File: config.mk
export PLATFORM = asap7
export DESIGN_NAME = seq_gen_scheduler
export DESIGN_NICKNAME = d
export VERILOG_FILES = /design/src/rtl/seq_pkg.sv /design/src/rtl/seq_step_engine.sv /design/src/rtl/seq_gen_scheduler.sv
export SDC_FILE = /design/constraint.sdc
export NUM_CORES = 1
export LEC_CHECK = 0
export BUFFER_PORTS_ARGS = -buffer_cell BUFx3_ASAP7_75t_R
export CORE_AREA = 1 1 8.1 6.9
export CORNER = TC
export DETAILED_ROUTE_END_ITERATION = 7
export DIE_AREA = 0 0 9.1 7.9
export GPL_TIMING_DRIVEN = 0
export PLACE_DENSITY = 0.85
export SETUP_SLACK_MARGIN = 5.0
export SYNTH_ARGS = -nofsm -noshare
export SYNTH_HDL_FRONTEND = slang
export SYNTH_HIERARCHICAL = 1
export SYNTH_MINIMUM_KEEP_SIZE = 0
export SYNTH_SLANG_ARGS = --single-unit
export TNS_END_PERCENT = 100
File: constraint.sdc
# times in ps, capacitances in fF
create_clock -name clk -period 531 [get_ports clk]
set_input_delay 26.55 -clock clk [delete_from_list [all_inputs] [get_ports clk]]
set_output_delay 26.55 -clock clk [all_outputs]
set_load 0.5 [all_outputs]
File: src/rtl/seq_pkg.sv
// Shared types and helpers for the cyclic sequence engine and its scheduler.
// The sequence runs 1,2,3,6,4 and then wraps back to 1.
package seq_pkg;

    localparam int SEQ_W = 4;

    typedef enum logic [2:0] {
        P0 = 3'd0,
        P1 = 3'd1,
        P2 = 3'd2,
        P3 = 3'd3,
        P4 = 3'd4
    } seq_pos_t;

    typedef enum logic {
        IDLE  = 1'b0,
        BURST = 1'b1
    } sched_state_t;

    // Value emitted at each position; an unknown encoding reads as zero.
    function automatic logic [SEQ_W-1:0] seq_value(input seq_pos_t pos);
        logic [SEQ_W-1:0] val;
        case (pos)
            P0:      val = 4'd1;
            P1:      val = 4'd2;
            P2:      val = 4'd3;
            P3:      val = 4'd6;
            P4:      val = 4'd4;
            default: val = 4'd0;
        endcase
        return val;
    endfunction

    function automatic seq_pos_t seq_next(input seq_pos_t pos);
        seq_pos_t nxt;
        case (pos)
            P0:      nxt = P1;
            P1:      nxt = P2;
            P2:      nxt = P3;
            P3:      nxt = P4;
            P4:      nxt = P0;
            default: nxt = P0;
        endcase
        return nxt;
    endfunction

endpackage

File: src/rtl/seq_step_engine.sv
// Five-state Moore sequence generator; moves one position per cycle while advance is high.
module seq_step_engine
    import seq_pkg::*;
(
    input  logic             clk,
    input  logic             rst,
    input  logic             advance,
    output seq_pos_t         pos,
    output logic [SEQ_W-1:0] value
);

    seq_pos_t pos_q;
    seq_pos_t pos_d;

    // Next position: step on advance, otherwise hold.
    always_comb begin
        pos_d = pos_q;
        if (advance) begin
            pos_d = seq_next(pos_q);
        end else begin
            pos_d = pos_q;
        end
    end

    // Position register.
    always_ff @(posedge clk or posedge rst) begin
        if (rst) begin
            pos_q <= P0;
        end else begin
            pos_q <= pos_d;
        end
    end

    assign pos   = pos_q;
    assign value = seq_value(pos_q);

endmodule

File: src/rtl/seq_gen_scheduler.sv
// Round-robin scheduler sharing one sequence engine between NUM_REQ requesters;
// the granted requester receives a burst of req_len beats over valid/ready.
module seq_gen_scheduler
    import seq_pkg::*;
#(
    parameter int NUM_REQ = 4,
    parameter int LEN_W   = 4,
    parameter int OUT_W   = 4
) (
    input  logic                     clk,
    input  logic                     rst,
    input  logic [NUM_REQ-1:0]       req,
    input  logic [NUM_REQ*LEN_W-1:0] req_len,
    output logic [NUM_REQ-1:0]       gnt,
    output logic                     out_valid,
    output logic [OUT_W-1:0]         out_data,
    output logic                     out_last,
    input  logic                     out_ready,
    output logic                     busy
);

    localparam int PTR_W = $clog2(NUM_REQ);
    localparam int CNT_W = LEN_W + 1;
    localparam logic [CNT_W-1:0] CNT_FULL = {1'b1, {LEN_W{1'b0}}};

    sched_state_t state_q;
    sched_state_t state_d;

    logic [NUM_REQ-1:0] gnt_q;
    logic [NUM_REQ-1:0] gnt_d;
    logic [CNT_W-1:0]   cnt_q;
    logic [CNT_W-1:0]   cnt_d;
    logic [PTR_W-1:0]   rr_ptr_q;
    logic [PTR_W-1:0]   rr_ptr_d;
    logic [PTR_W-1:0]   win_idx_q;
    logic [PTR_W-1:0]   win_idx_d;
    logic               out_valid_q;
    logic               out_valid_d;
    logic               out_last_q;
    logic               out_last_d;
    logic [OUT_W-1:0]   out_data_q;
    logic [OUT_W-1:0]   out_data_d;

    logic               pick_found_s;
    logic [PTR_W-1:0]   pick_idx_s;
    logic [NUM_REQ-1:0] pick_onehot_s;
    logic [LEN_W-1:0]   pick_len_s;
    logic               fire_s;
    logic               last_fire_s;
    logic [PTR_W-1:0]   rr_next_s;
    seq_pos_t           eng_pos_s;
    logic [SEQ_W-1:0]   eng_value_s;

    assign fire_s      = (state_q == BURST) && out_valid_q && out_ready;
    assign last_fire_s = fire_s && (cnt_q == CNT_W'(1));
    assign rr_next_s   = (win_idx_q == PTR_W'(NUM_REQ - 1)) ? {PTR_W{1'b0}} : (win_idx_q + PTR_W'(1));

    seq_step_engine u_engine (
        .clk     (clk),
        .rst     (rst),
        .advance (fire_s),
        .pos     (eng_pos_s),
        .value   (eng_value_s)
    );

    // Round-robin pick: scanning from rr_ptr upward, the first set request wins.
    always_comb begin
        logic [PTR_W:0] idx_v;
        pick_found_s = 1'b0;
        pick_idx_s   = {PTR_W{1'b0}};
        idx_v        = {(PTR_W+1){1'b0}};
        for (int k = NUM_REQ - 1; k >= 0; k--) begin
            idx_v = {1'b0, rr_ptr_q} + (PTR_W+1)'(k);
            idx_v = (idx_v >= (PTR_W+1)'(NUM_REQ)) ? (idx_v - (PTR_W+1)'(NUM_REQ)) : idx_v;
            pick_idx_s   = req[idx_v[PTR_W-1:0]] ? idx_v[PTR_W-1:0] : pick_idx_s;
            pick_found_s = pick_found_s | req[idx_v[PTR_W-1:0]];
        end
    end

    // Winner's one-hot grant and burst length field.
    always_comb begin
        pick_onehot_s = {NUM_REQ{1'b0}};
        pick_len_s    = {LEN_W{1'b0}};
        for (int i = 0; i < NUM_REQ; i++) begin
            pick_onehot_s[i] = (pick_idx_s == PTR_W'(i));
            pick_len_s       = (pick_idx_s == PTR_W'(i)) ? req_len[i*LEN_W +: LEN_W] : pick_len_s;
        end
    end

    // State register.
    always_ff @(posedge clk or posedge rst) begin
        if (rst) begin
            state_q <= IDLE;
        end else begin
            state_q <= state_d;
        end
    end

    // Next-state logic.
    always_comb begin
        state_d = state_q;
        case (state_q)
            IDLE:    state_d = pick_found_s ? BURST : IDLE;
            BURST:   state_d = last_fire_s ? IDLE : BURST;
            default: state_d = IDLE;
        endcase
    end

    // Grant, beat counter, pointer and registered output values.
    always_comb begin
        gnt_d     = gnt_q;
        cnt_d     = cnt_q;
        rr_ptr_d  = rr_ptr_q;
        win_idx_d = win_idx_q;
        case (state_q)
            IDLE: begin
                if (pick_found_s) begin
                    gnt_d     = pick_onehot_s;
                    cnt_d     = (pick_len_s == {LEN_W{1'b0}}) ? CNT_FULL : {1'b0, pick_len_s};
                    win_idx_d = pick_idx_s;
                end else begin
                    gnt_d     = {NUM_REQ{1'b0}};
                end
            end
            BURST: begin
                if (last_fire_s) begin
                    gnt_d    = {NUM_REQ{1'b0}};
                    cnt_d    = cnt_q - CNT_W'(1);
                    rr_ptr_d = rr_next_s;
                end else if (fire_s) begin
                    cnt_d    = cnt_q - CNT_W'(1);
                end else begin
                    cnt_d    = cnt_q;
                end
            end
            default: begin
                gnt_d = {NUM_REQ{1'b0}};
            end
        endcase
        out_valid_d = (state_d == BURST);
        out_last_d  = (state_d == BURST) && (cnt_d == CNT_W'(1));
        // Track the value the engine will hold after this edge so out_data stays registered.
        out_data_d  = fire_s ? OUT_W'(seq_value(seq_next(eng_pos_s))) : OUT_W'(eng_value_s);
    end

    // Datapath and output registers.
    always_ff @(posedge clk or posedge rst) begin
        if (rst) begin
            gnt_q       <= {NUM_REQ{1'b0}};
            cnt_q       <= {CNT_W{1'b0}};
            rr_ptr_q    <= {PTR_W{1'b0}};
            win_idx_q   <= {PTR_W{1'b0}};
            out_valid_q <= 1'b0;
            out_last_q  <= 1'b0;
            out_data_q  <= OUT_W'(seq_value(P0));
        end else begin
            gnt_q       <= gnt_d;
            cnt_q       <= cnt_d;
            rr_ptr_q    <= rr_ptr_d;
            win_idx_q   <= win_idx_d;
            out_valid_q <= out_valid_d;
            out_last_q  <= out_last_d;
            out_data_q  <= out_data_d;
        end
    end

    assign gnt       = gnt_q;
    assign out_valid = out_valid_q;
    assign out_last  = out_last_q;
    assign out_data  = out_data_q;
    assign busy      = (state_q == BURST);

endmodule

-- Word-level counts from Yosys, hierarchy flattened
Cells that the tools add are included.
- bits of input ports: 23
- output and inout port bits: 11
- word-level logic and storage cells: 89
- bits in registers: 22
- multiplexer cells: 36
- magnitude comparators: 8
- equal/unequal tests: 15
- reduce and logical (&&, ||, !) cells: 9
- bitwise logic cells: 4
- add/subtract/negate cells: 9
- operators by type and width (cell ; number):
    $pmux W3 S5 ; 2
    $mux W4 ; 7
    $mux W5 ; 4
    $mux W2 ; 9
    $eq A3 B2 Y1 const B ; 4
    $lt A2 B3 Y1 const B ; 4
    $pmux W3 S4 ; 1
    $eq A5 B1 Y1 const B ; 2
    $pmux W5 S2 ; 1
    $ge A3 B3 Y1 const B ; 3
    $bmux W1 S2 ; 4
    $pmux W4 S2 ; 1
    $sub A2 B1 Y2 const B ; 4
    $add A2 B2 Y3 const B ; 2
    $eq A2 B2 Y1 const B ; 3
    $eq A3 B1 Y1 const B ; 2
    $eq A3 B3 Y1 const B ; 2
    $logic_not A3 Y1 ; 2
    $mux W1 ; 6
    $sub A5 B1 Y5 const B ; 1
    $logic_not A4 Y1 ; 1
    $reduce_and A2 Y1 ; 2
    $add A2 B1 Y3 const B ; 1
    $ge A2 B3 Y1 const B ; 1
    8 further kinds ; 12

-- Longest topological paths before layout
Gate-level depths: netlist of the first run.
- depth in word-level cells: 20
- mapped depth: 9
- depth with buffers taken out: 7

-- Modules after synthesis
The synthesis of the first run kept the hierarchy.
- modules (own cells, without submodules) (module ; area each (sq um) ; cells an instance ; times used ; sequential area each (sq um)):
    seq_gen_scheduler ; 20.937 ; 157 ; 1 ; 7.203
    seq_step_engine ; 2.654 ; 21 ; 1 ; 1.137

-- Worst setup path after synthesis of the first run
Ideal clock, no wire load.
- path type: register -> register
- from: register rr_ptr_q[1]
- to: register out_last_q, in the netlist out_last
- stages on the path, launching flop included: 9
- path buffers: 1
- setup slack: 224.0 ps
- clock period less this slack: 307.0 ps
- data arrival time: 298.5 ps
- library setup time: 8.5 ps
- cells stage by stage: DFFASRHQNx1 -> BUFx6f -> OAI21x1 -> AO221x2 -> OAI21x1 -> AOI211x1 -> OR5x1 -> AND4x1 -> OA211x2
- cells in the longest elaborated chain, start to end: 20
- elaborated cells between the ends (all ways): 46
- those cells by class: 7 x add/sub; 4 x order compare; 4 x eq/ne; 25 x mux; 3 x bitwise; 3 x reduce/logical
- ends and longest elaborated chain (item ; line ; source):
    from (decl) ; seq_gen_scheduler.sv:33 ; logic [PTR_W-1:0] rr_ptr_q;
    from (signal assigned) ; seq_gen_scheduler.sv:151 ; rr_ptr_q <= {PTR_W{1'b0}};
    from (signal assigned) ; seq_gen_scheduler.sv:159 ; rr_ptr_q <= rr_ptr_d;
    $add A2 B2 Y3 ; seq_gen_scheduler.sv:73 ; idx_v = {1'b0, rr_ptr_q} + (PTR_W+1)'(k);
    $ge A3 B3 Y1 or $sub A2 B1 Y2 (tied branches) ; seq_gen_scheduler.sv:74 ; idx_v = (idx_v >= (PTR_W+1)'(NUM_REQ)) ? (idx_v - (PTR_W+1)'(NUM_REQ)) : idx_v;
    $mux W2 ; seq_gen_scheduler.sv:74 ;
    $bmux W1 S2 ; seq_gen_scheduler.sv:75, seq_gen_scheduler.sv:76 ;
    $mux W1 (not written as such) ; seq_gen_scheduler.sv:75, seq_gen_scheduler.sv:76 ;
    $mux W2 (4 in series) ; seq_gen_scheduler.sv:75 ; pick_idx_s = req[idx_v[PTR_W-1:0]] ? idx_v[PTR_W-1:0] : pick_idx_s;
    $logic_not A2 Y1 ; seq_gen_scheduler.sv:86 ; pick_len_s = (pick_idx_s == PTR_W'(i)) ? req_len[i*LEN_W +: LEN_W] : pick_len_s;
    $mux W4 (4 in series) ; seq_gen_scheduler.sv:86 ;
    $logic_not A4 Y1 ; seq_gen_scheduler.sv:119 ; cnt_d = (pick_len_s == {LEN_W{1'b0}}) ? CNT_FULL : {1'b0, pick_len_s};
    $mux W5 ; seq_gen_scheduler.sv:119 ;
    $mux W5 ; seq_gen_scheduler.sv:117 ; if (pick_found_s) begin
    $pmux W5 S2 ; seq_gen_scheduler.sv:115 ; case (state_q)
    $eq A5 B1 Y1 ; seq_gen_scheduler.sv:141 ; out_last_d = (state_d == BURST) && (cnt_d == CNT_W'(1));
    $logic_and A1 B1 Y1 * ; seq_gen_scheduler.sv:141 ;
    named net out_last_d ; seq_gen_scheduler.sv:40 ; logic out_last_d;
    to (signal assigned) ; seq_gen_scheduler.sv:162 ; out_last_q <= out_last_d;
    to (decl) ; seq_gen_scheduler.sv:39 ; logic out_last_q;
The timed path passes the listed nets; every way through them passes the cells marked *. The select of a mux whose other input is x is not followed.
A chain may end at the register's enable or synchronous reset.

-- Final worst setup path of the first run
Same ends and word-level chain as after synthesis.

==> impl_metrics.toml, run 1 <==
[timing]
fin_crit_ps = 335
slew_headroom_pct = 48.8
rsz0062_at_grt = "false"
hold_violations = 0
fin_setup_tns_ps = 0
clock.fmax_mhz = 2980
slew_violations = 0
skew_ps = 6.35
worst_slack_ps = 196
finalCritPeriodShare_pct = 63.1
setup-violations-final = 0
tightest_slew_ps = 164

[place]
place_ws_ps = 200
hpwl_um = 357
port_buffers = 33
gp_congestion = 0.559

[pwr]
leakage_nw = 21.9
pwr-share-seq_pct = 34.4
power.switching_mw = 0.0978
pwr_density_cell_nw_per_um2 = 9040
sw_frac_of_total_pct = 37.1
comb_power_share_pct = 55.6
p_int_mw = 0.165
ir_drop_mv = 2.89
power_frac_clock_pct = 10.0

[global_route]
grt_overflow = 0
grt_pass1_vias = 1760
m3_usage_pct = 15.8
grt_pass1_wl_um = 737
m4_usage_pct = 3.20
track_usage_pct = 8.18
grt_most_used_layer = "M2"
grt.m2_usage_pct = 18.6
grt_max_degree = 20

[finish]
areaGrowthSynthToFinish_pct = 23.4
drive_above_1_share_pct = 43.5
nets = 261
num_antenna_cells = 0

[synth]
syn_inst = 178
yosysUniqueCellTypes = 41
netlist_area_um2 = 23.6
ys_seq_area_share_pct = 35.4
ys_ff_latch = 22
yosysWarnings = 33
avgSynthCellArea_um2 = 0.133

[critical_path]
timing.rr.start = "rr_ptr_q[1]$_DFFE_PP0P_"
critPathLaunchType = "flop"
path_class = "reg -> reg"
path_buf_inv = 2
crit_family = "compound AO/OA/AOI/OAI gates"
slowest_stage = "DFFASRHQNx1"
crit_path_max_fanout = 8
cp-end-kind = "flop"
slowest_delay_ps = 66
crit_start = "rr_ptr_q[1]$_DFFE_PP0P_"
path_cells = "BUFx6f, INVx1, NAND2x2, OAI21x1, AOI211x1, OR5x1, AND4x1, OA211x2"
cp.required_ps = 577
crit_arrival_ps = 381

[cts]
clockRootBuffer = "BUFx2"
cts_buffer_depth = 2
cts.clk_slew.worst_paths_ps = 33
cts_tree = "done"
cts_inserted_buffers = 3
htree_levels = 1
clock-sinks = 22
cts_resized = 0
worstSkewPairLatency_ps = 48

[detailed_routing]
vias = 1787
drt-total-wl_um = 434
drt_first_pass_iters = 4
wl_per_cell_um = 1.56
vias_per_cell = 6.41
drc = 0
postRouteAntennaNets = 0
drt-initial-drc-count = 20

[floorplan]
start_util_pct = 58.8
fp.dieW_um = 9.10
io_pins = 34
die-height_um = 7.90
coreArea_um2 = 40.1
dieArea_um2 = 71.9
rows = 21

[min_path]
hp-class = "in -> async"

[run]
maxCapViolations = 0

[outcome]
status = "completed"
## worst register-to-register path, delay by kind of cell, from the launching register on
| kind | cells | stage delay (ps) |
|---|---|---|
| flip-flops | 1 | 66 |
| buffers and inverters | 2 | 51 |
| AND/OR/NAND/NOR | 3 | 97 |
| AO/OA/AOI/OAI | 3 | 122 |
## per-stage QoR
step           util, %  total power [mW]  cell area [um^2]  hold WS, ps  cells
6_report          72.6             0.263              29.1         7.15    279
5_1_grt           72.6             0.274              29.1         5.14    279
4_1_cts           72.6             0.264              29.1         5.66    279
3_5_place_dp      71.2             0.238              28.6         29.4    273
3_3_place_gp      71.2             0.236              28.6         29.3    273
2_1_floorplan        -             0.211              24.5         12.1    198
## layout by cell type (no fill, tap or decap), drive strengths merged
master	count
BUF	46
INV	31
DFFASRHQN	22
TIEHI	22
AO21	13
OA21	11
AND2	11
OA211	9
NAND2	9
AND3	8
OAI21	8
NOR2	6
OR2	4
AO32	4
AO211	4
AND4	4
OR3	3
XNOR2	3
AO33	2
XOR2	2
NAND3	2
AOI22	2
AO22	2
AO221	2
OR4	1
AOI211	1
OR5	1
AOI21	1
NOR3	1
OA31	1
TIELO	1
## synth_stat cells
library cell / n / share of area, %
OR4x1: 1 / 0.43
AND2x2: 10 / 3.7
BUFx2: 5 / 1.5
OAI21x1: 8 / 4.0
AND4x2: 1 / 0.49
AO22x2: 1 / 0.62
OR5x1: 1 / 0.49
OA21x2: 11 / 4.8
XNOR2x2: 3 / 2.0
AO21x1: 11 / 4.1
AO22x1: 1 / 0.56
OA211x2: 9 / 4.4
INVx3: 2 / 0.62
AND2x4: 1 / 0.62
AO221x2: 1 / 0.68
NAND2x1: 8 / 3.0
AO221x1: 1 / 0.62
OR2x2: 4 / 1.5
TIEHIx1: 2 / 0.37
AOI211x1: 1 / 0.74
AO211x2: 4 / 4.0
NAND3x1: 2 / 1.4
XOR2x2: 2 / 1.4
TIELOx1: 1 / 0.19
OR3x1: 3 / 1.1
AND4x1: 3 / 1.3
AO21x2: 2 / 0.87
AO32x1: 4 / 2.0
AND3x1: 8 / 3.0
NOR3x1: 1 / 0.68
NAND2x2: 1 / 0.62
DFFASRHQNx1: 22 / 35
AOI22x1: 2 / 1.2
INVx1: 27 / 5.0
NOR2x1: 6 / 2.2
BUFx6f: 2 / 1.2
INVx2: 1 / 0.25
OA31x2: 1 / 0.93
AOI21x1: 1 / 0.49
INVx5: 1 / 0.43
AO33x2: 2 / 1.2
## cells by family after synthesis
| group | Yosys count | share of synthesized area [%] |
|---|---|---|
| simple gates | 50 | 20.5 |
| flops | 22 | 35.4 |
| buf+inv | 38 | 9.09 |
| xor+xnor | 5 | 3.40 |
| other cells | 3 | 0.556 |
| compound gates | 60 | 31.1 |
## final cells by class
type / count / area (um^2)
well taps: 42 / 1.22
inverters: 31 / 1.49
fillers: 227 / 11.0
multi-input cells: 115 / 13.0
plain buffers: 7 / 0.656
flip-flops and latches: 22 / 8.34
repair buffers: 35 / 3.03
clock buffers: 4 / 0.394
tie cells: 23 / 1.01
## final timing paths
| check | endpoint | slack (ps) | cells past startpoint |
|---|---|---|---|
| worst max-delay path | out_last$_DFF_PP0_ | 196 | 8 |
| worst max register to register | out_last$_DFF_PP0_ | 196 | 8 |
| min in group clk | out_data[2]$_DFF_PP0_ | 10 | 3 |
| worst min-delay path | u_engine/pos[1]$_DFFE_PP0P_ | 7 | 4 |
| worst min register to register | rr_ptr_q[0]$_DFFE_PP0P_ | 70 | 1 |
| max in group asynchronous | out_data[0]$_DFF_PP1_ | 431 | 3 |
## layer usage
layer	routed length (um)	vias up
M1	-	711
M2	164	935
M3	200	115
M4	46	26
M5	23	0
M6	0	0
M7	0	-
## sequential cells by signal, summed over array words and instances (netlist names)
| register | count |
|---|---|
| win_idx_q | 2 |
| rr_ptr_q | 2 |
| gnt | 4 |
| out_data | 4 |
| out_valid | 1 |
| u_engine/pos | 3 |
| out_last | 1 |
| cnt_q | 5 |
## power groups by stage
| stage | combinational, mW | sequential [mW] | clock (mW) |
|---|---|---|---|
| 2_1_floorplan | 0.121 | 0.0899 | 0 |
| 3_3_place_gp | 0.144 | 0.0920 | 0 |
| 3_5_place_dp | 0.146 | 0.0922 | 0 |
| 4_1_cts | 0.146 | 0.0905 | 0.0267 |
| 5_1_grt | 0.154 | 0.0919 | 0.0280 |
| 6_report | 0.146 | 0.0905 | 0.0263 |
## repair_timing
action	CTS	global route
setup buffers	0	0
hold buffers	2	0
endpoints found under the hold margin	3	0
setup endpoints to repair	0	0
Power figures use the tool's default switching activity.
==> inputs of run 2 (changes only) <==
--- a/config.mk
+++ b/config.mk
@@ -5,13 +5,14 @@
 export SDC_FILE = /design/constraint.sdc
 export NUM_CORES = 1
 export LEC_CHECK = 0
+export ABC_AREA = 1
 export BUFFER_PORTS_ARGS = -buffer_cell BUFx3_ASAP7_75t_R
-export CORE_AREA = 1 1 8.1 6.9
+export CORE_AREA = 1 1 8.9 7.5
 export CORNER = TC
 export DETAILED_ROUTE_END_ITERATION = 7
-export DIE_AREA = 0 0 9.1 7.9
+export DIE_AREA = 0 0 9.9 8.5
 export GPL_TIMING_DRIVEN = 0
-export PLACE_DENSITY = 0.85
+export PLACE_DENSITY = 0.81
 export SETUP_SLACK_MARGIN = 5.0
 export SYNTH_ARGS = -nofsm -noshare
 export SYNTH_HDL_FRONTEND = slang
==> constraint.sdc (replaced) <==
# times in ps, capacitances in fF
create_clock -name clk -period 310 [get_ports clk]
set_input_delay 15.5 -clock clk [delete_from_list [all_inputs] [get_ports clk]]
set_output_delay 15.5 -clock clk [all_outputs]
set_load 0.5 [all_outputs]
==> run 2 against run 1 <==
Net effect:
- the flow now finishes with violations (negative setup slack)
- via count is 17% higher
- first-iteration DRC count grew 110%
- non-clock buffer count up 21
==> impl_metrics.toml, run 2 <==
[outcome]
status = "complete, but fails checks"
violations = "negative setup slack"

[global_route]
grt_overflow = 0
grt_pass1_vias = 1993
track_usage_pct = 7.80
grt_max_degree = 20
grt_pass1_wl_um = 849

[floorplan]
coreArea_um2 = 48.6
die-height_um = 8.50
fp.dieW_um = 9.90
rows = 23
dieArea_um2 = 84.2
io_pins = 34
start_util_pct = 56.8

[timing]
setup-violations-final = 6
fin_setup_tns_ps = -291
skew_ps = 4.51
fin_crit_ps = 384
hold_violations = 0
tightest_slew_ps = 168
rsz0062_at_grt = "true"
slew_violations = 0
slew_headroom_pct = 47.5
finalCritPeriodShare_pct = 124
clock.fmax_mhz = 2600
worst_slack_ps = -74.1

[cts]
clock-sinks = 22
cts_inserted_buffers = 3
htree_levels = 1
cts_buffer_depth = 2
cts_tree = "done"
cts.clk_slew.worst_paths_ps = 39
clockRootBuffer = "BUFx2"
worstSkewPairLatency_ps = 49

[synth]
synth_flop_cell = "DFFASRHQNx1"
avgSynthCellArea_um2 = 0.117
yosysTopAreaCell = "DFFASRHQNx1"
synth_top_area_share_pct = 30.2
synth_area_leaders = "DFFASRHQNx1, NAND2x1, NOR2x1, OAI21x1, AOI21x1"
syn_inst = 236
ys_seq_area_share_pct = 30.2
synth_most_common_cell = "NAND2x1"
yosysWarnings = 33
ys_async_sr_fraction_pct = 100
yosysUniqueCellTypes = 28
netlist_top_cells_count = "NAND2x1, INVx1, NOR2x1, DFFASRHQNx1, OAI21x1"
netlist_area_um2 = 27.6
ys_ff_latch = 22

[detailed_routing]
vias = 2091
postRouteAntennaNets = 0
drt-total-wl_um = 501
vias_per_cell = 5.82
drt_first_pass_iters = 2
drt-initial-drc-count = 43
wl_m2_um = 189
top_layer_used = "M5"
wl_per_cell_um = 1.40
dr_wl_m4_um = 41
wl_m3_um = 253
drc = 0

[critical_path]
path_buf_inv = 2
crit_family = "simple AND/OR/NAND/NOR gates"
slowest_delay_ps = 67
cp.required_ps = 343
crit_top_cell = "NAND2x1"
crit_path_max_fanout = 6
slowest_stage = "DFFASRHQNx1"
crit_arrival_ps = 417
cp-end-kind = "flop"
path_class = "reg -> reg"
critPathLaunchType = "flop"
path_cells = "BUFx6f, BUFx3, AND2x4, NOR2x2, NOR2x2, NOR2x1, OAI21x1, NAND2x1, AOI21x1, NAND2x1, OAI21x1, OR2x2, NOR2x1, NAND2x1, AOI21x1"

[finish]
final_area_um2 = 35.7
drive_above_1_share_pct = 35.5
largest-register = "cnt_q"
final_cell_mix = "BUFx3, INVx1, NAND2x1"
areaGrowthSynthToFinish_pct = 29.2
nets = 337
final_common_cell = "BUFx3"
num_antenna_cells = 0
largest_register_ffs = 5
num-fill-cells = 270
utilization_pct = 73.3

[pwr]
power.switching_mw = 0.434
ir_drop_mv = 7.13
power_frac_clock_pct = 4.3
pwr-share-seq_pct = 18.1
pwr_density_cell_nw_per_um2 = 24500
p_int_mw = 0.440
leakage_nw = 26.4
comb_power_share_pct = 77.6
sw_frac_of_total_pct = 49.7

[place]
gp_congestion = 0.530
hpwl_um = 384
place_area_um2 = 32.8
port_buffers = 33

[run]
maxCapViolations = 0

[min_path]
hp-class = "in -> reg"
[run 2: cell types whose count changed in the layout (fill, tap and decap cells not counted), sizes merged, moves of 4 or more]
cell   before  now
AND4        4    0
OA211       9    0
AOI21       1   14
NOR2        6   31
OA21       11    3
BUF        46   66
OAI21       8   20
AO211       4    0
INV        31   41
NAND2       9   44
[run 2: power by group through the flow]
stage | clock (mW) | sequential [mW] | combinational [mW]
after global placement | 0 | 0.161 | 0.582
after floorplan | 0 | 0.158 | 0.513
after global routing | 0.0412 | 0.160 | 0.710
after CTS | 0.0392 | 0.158 | 0.662
final | 0.0379 | 0.158 | 0.678
after detailed placement | 0 | 0.161 | 0.586
[run 2: tightest hold or removal path, cell delays in order]
cell and delay [ps]:
BUFx3 14, NAND2x1 11, OAI21x1 11, OAI21x1 14
NAND2x1 7
[run 2: repair_timing]
item / CTS / global route
hold buffers: 5 / 0
gates cloned: 1 / 0
resized for setup: 12 / 4
setup buffers: 11 / 3
setup endpoints to repair: 10 / 11
hold endpoints to repair: 5 / 0
pin swaps: 28 / 24
[run 2: cell families (layout without fill, tap and decap cells)]
group / after synthesis / after routing / synth area share [%]
xor gates and xnor gates: 2 / 2 / 1.16
AOI/OAI and AO/OA: 56 / 56 / 22.4
buffers and inverters: 50 / 107 / 10.4
and+or+nand+nor: 103 / 103 / 35.4
other: 3 / 23 / 0.475
DFF: 22 / 22 / 30.2
[run 2: per-stage QoR]
stage | hold WS, ps | cells | worst slack (ps) | total power [mW]
after floorplan | 1.04 | 256 | -55.4 | 0.671
after global placement | 19.1 | 335 | -82.3 | 0.743
after global routing | 2.33 | 359 | -88.8 | 0.912
after CTS | 1.99 | 356 | -80.2 | 0.859
final | 2.65 | 359 | -74.1 | 0.874
after detailed placement | 19.5 | 335 | -86.2 | 0.747
[run 2: layout make-up]
type	instances	area (um^2)	share of cell area, %
tap	46	1.34	3.76
sequential	22	8.34	23.4
buffer	10	1.15	3.23
inverter	40	1.91	5.36
multi-input combinational	161	16.9	47.4
timing repair buffer	53	4.71	13.2
tie	23	1.01	2.82
clock inverter	1	0.0729	0.204
clock buffer	3	0.219	0.613
[run 2: final timing paths]
check                                         from                           to  slack [ps]  depth (start not counted)
min                                    req_len[10]           cnt_q[2]$_DFF_PP0_           3                          5
min reg2reg                     gnt[1]$_DFFE_PP0P_           gnt[1]$_DFFE_PP0P_          68                          2
max                        rr_ptr_q[0]$_DFFE_PP0P_           cnt_q[4]$_DFF_PP0_         -74                         15
min in group asynchronous                      rst  u_engine/pos[0]$_DFFE_PP0P_           8                          5
max in group asynchronous                      rst        out_data[0]$_DFF_PP1_         222                          3
max reg2reg                rr_ptr_q[0]$_DFFE_PP0P_           cnt_q[4]$_DFF_PP0_         -74                         15
[run 2: per-layer routing]
layer / GRT usage (%) / vias up
M3: 16.4 / 112
M7: 0 / -
M2: 17.0 / 1093
M4: 2.02 / 22
M6: 0 / 0
M5: 2.49 / 0
M1: - / 864
==> inputs of run 3 (changes only) <==
--- a/config.mk
+++ b/config.mk
@@ -5,14 +5,14 @@
 export SDC_FILE = /design/constraint.sdc
 export NUM_CORES = 1
 export LEC_CHECK = 0
-export ABC_AREA = 1
+export ABC_AREA = 0
 export BUFFER_PORTS_ARGS = -buffer_cell BUFx3_ASAP7_75t_R
-export CORE_AREA = 1 1 8.9 7.5
+export CORE_AREA = 1 1 8.4 7.2
 export CORNER = TC
 export DETAILED_ROUTE_END_ITERATION = 7
-export DIE_AREA = 0 0 9.9 8.5
+export DIE_AREA = 0 0 9.4 8.2
 export GPL_TIMING_DRIVEN = 0
-export PLACE_DENSITY = 0.81
+export PLACE_DENSITY = 0.79
 export SETUP_SLACK_MARGIN = 5.0
 export SYNTH_ARGS = -nofsm -noshare
 export SYNTH_HDL_FRONTEND = slang
==> run 3 against run 2 <==
Net effect:
- the flow still finishes with violations (negative setup slack)
- via count shrank 10%
- setup slack gained 64 ps
- non-clock buffer count shrank 9
- cell count shrank 18%
- sequential cell count is the same
==> impl_metrics.toml, run 3 (synthesis gave the netlist of run 1 again) <==
[outcome]
status = "complete, but fails checks"
violations = "negative setup slack"

[finish]
final_cell_mix = "BUFx3, INVx1, DFFASRHQNx1, TIEHIx1, BUFx2"
drive_above_1_share_pct = 46.6
areaGrowthSynthToFinish_pct = 27.6
largest_register_ffs = 5
final_area_um2 = 30.1
nets = 273
utilization_pct = 69.0
num_antenna_cells = 0
final_common_cell = "BUFx3"
largest-register = "cnt_q"

[detailed_routing]
postRouteAntennaNets = 0
drt-initial-drc-count = 47
vias = 1876
drt_first_pass_iters = 2
drt-total-wl_um = 450
vias_per_cell = 6.40
drc = 0
wl_per_cell_um = 1.54

[place]
port_buffers = 33
gp_congestion = 0.527
place_area_um2 = 28.6
hpwl_um = 356

[critical_path]
cp.required_ps = 342
crit_family = "compound AO/OA/AOI/OAI gates"
crit_path_max_fanout = 8
slowest_stage = "DFFASRHQNx1"
crit_top_cell = "OAI21x1"
path_cells = "BUFx6f, OAI21x1, AO221x2, OAI21x1, BUFx3, AO211x2, AO22x2, OA31x2, OA211x2"
cp-end-kind = "flop"
critPathLaunchType = "flop"
crit_arrival_ps = 352
timing.rr.start = "rr_ptr_q[1]$_DFFE_PP0P_"
path_buf_inv = 2
path_class = "reg -> reg"
slowest_delay_ps = 66
crit_start = "rr_ptr_q[1]$_DFFE_PP0P_"

[pwr]
pwr_density_cell_nw_per_um2 = 15300
fin_total_pwr_mw = 0.462
leakage_nw = 23.3
ir_drop_mv = 5.77

[timing]
tightest_slew_ps = 159
worst_slack_ps = -9.91
skew_ps = 5.30
slew_headroom_pct = 50.3
clock.fmax_mhz = 3130
hold_violations = 0
fin_crit_ps = 320
rsz0062_at_grt = "true"
slew_violations = 0
setup-violations-final = 1
finalCritPeriodShare_pct = 103

[global_route]
track_usage_pct = 7.35
grt_pass1_vias = 1763
grt_pass1_wl_um = 735
grt_overflow = 0
grt_max_degree = 20

[floorplan]
rows = 22
dieArea_um2 = 77.1
die-height_um = 8.20
fp.dieW_um = 9.40
start_util_pct = 54.1
io_pins = 34
coreArea_um2 = 43.6

[cts]
cts_buffer_depth = 2
clock-sinks = 22
worstSkewPairLatency_ps = 49
htree_levels = 1
cts_tree = "done"
cts_inserted_buffers = 3
clockRootBuffer = "BUFx2"
cts.clk_slew.worst_paths_ps = 39

[run]
maxCapViolations = 0

[min_path]
hp-class = "in -> async"
## run 3: cell count changes in the layout (fill, tap and decap cells not counted), moves of 4 or more
cell	delta
OA211x2	+9
NAND2x2	-9
AOI21x1	-13
NOR2x1	-17
NAND2x1	-26
AO211x2	+4
OA21x2	+8
NOR2x2	-8
OAI21x1	-12
INVx1	-8
## run 3: layout make-up
| cell class | instances | area, um^2 |
|---|---|---|
| tie cells | 23 | 1.01 |
| clock inverters | 1 | 0.0729 |
| well taps | 44 | 1.28 |
| clock buffers | 3 | 0.219 |
| plain buffers | 7 | 0.656 |
| inverters | 31 | 1.49 |
| multi-input cells | 115 | 13.0 |
| repair buffers | 47 | 4.05 |
| flip-flops and latches | 22 | 8.34 |
| fillers | 223 | 13.5 |
## run 3: worst reg2reg max path, delay by kind of cell (launching register included)
family,cells,stage delay (ps)
compound gates,7,186
flops,1,66
buf+inv,2,51
## run 3: where the power goes
part,internal [mW],total (mW),switching (mW)
clock,0.0114,0.0371,0.0257
combinational,0.154,0.270,0.116
sequential,0.123,0.155,0.0318
total,0.289,0.462,0.173
## run 3: through the flow
step / setup WS, ps / hold WS (ps) / instances / TNS [ps]
2_1_floorplan: 8.70 / 1.04 / 198 / 0
3_3_place_gp: -10.3 / 18.2 / 275 / -10.3
3_5_place_dp: -13.7 / 18.3 / 275 / -13.7
4_1_cts: -8.30 / 4.95 / 292 / -8.30
5_1_grt: -16.2 / 4.73 / 293 / -20.6
6_report: -9.91 / 6.17 / 293 / -9.91
## run 3: repair_timing
action                                  4_1_cts  5_1_grt
endpoints found under the hold margin         6        0
hold buffers                                  4        0
gates resized for setup                       1        0
pin swaps                                     3        7
setup buffers                                 9        1
endpoints found under the setup margin        1        3
## run 3: final timing paths
path	slack, ps	end	depth (start not counted)
worst max-delay path	-10	out_last$_DFF_PP0_	9
worst min-delay path	6	u_engine/pos[1]$_DFFE_PP0P_	5
worst max register to register	-10	out_last$_DFF_PP0_	9
worst min register to register	73	gnt[3]$_DFFE_PP0P_	2
max in group asynchronous	222	out_data[0]$_DFF_PP1_	3
min in group clk	15	out_data[1]$_DFF_PP0_	4
## run 3: metal layers
layer  track usage (%)  vias up  share of wire, %  routed length, um
M7                   0        -                 0                  0
M6                   0        0                 0                  0
M5                2.69        0               5.8                 26
M4                2.44       33               7.3                 33
M3                14.7      117                49                221
M2                16.1      991                38                169
M1                   -      735                 -                  -
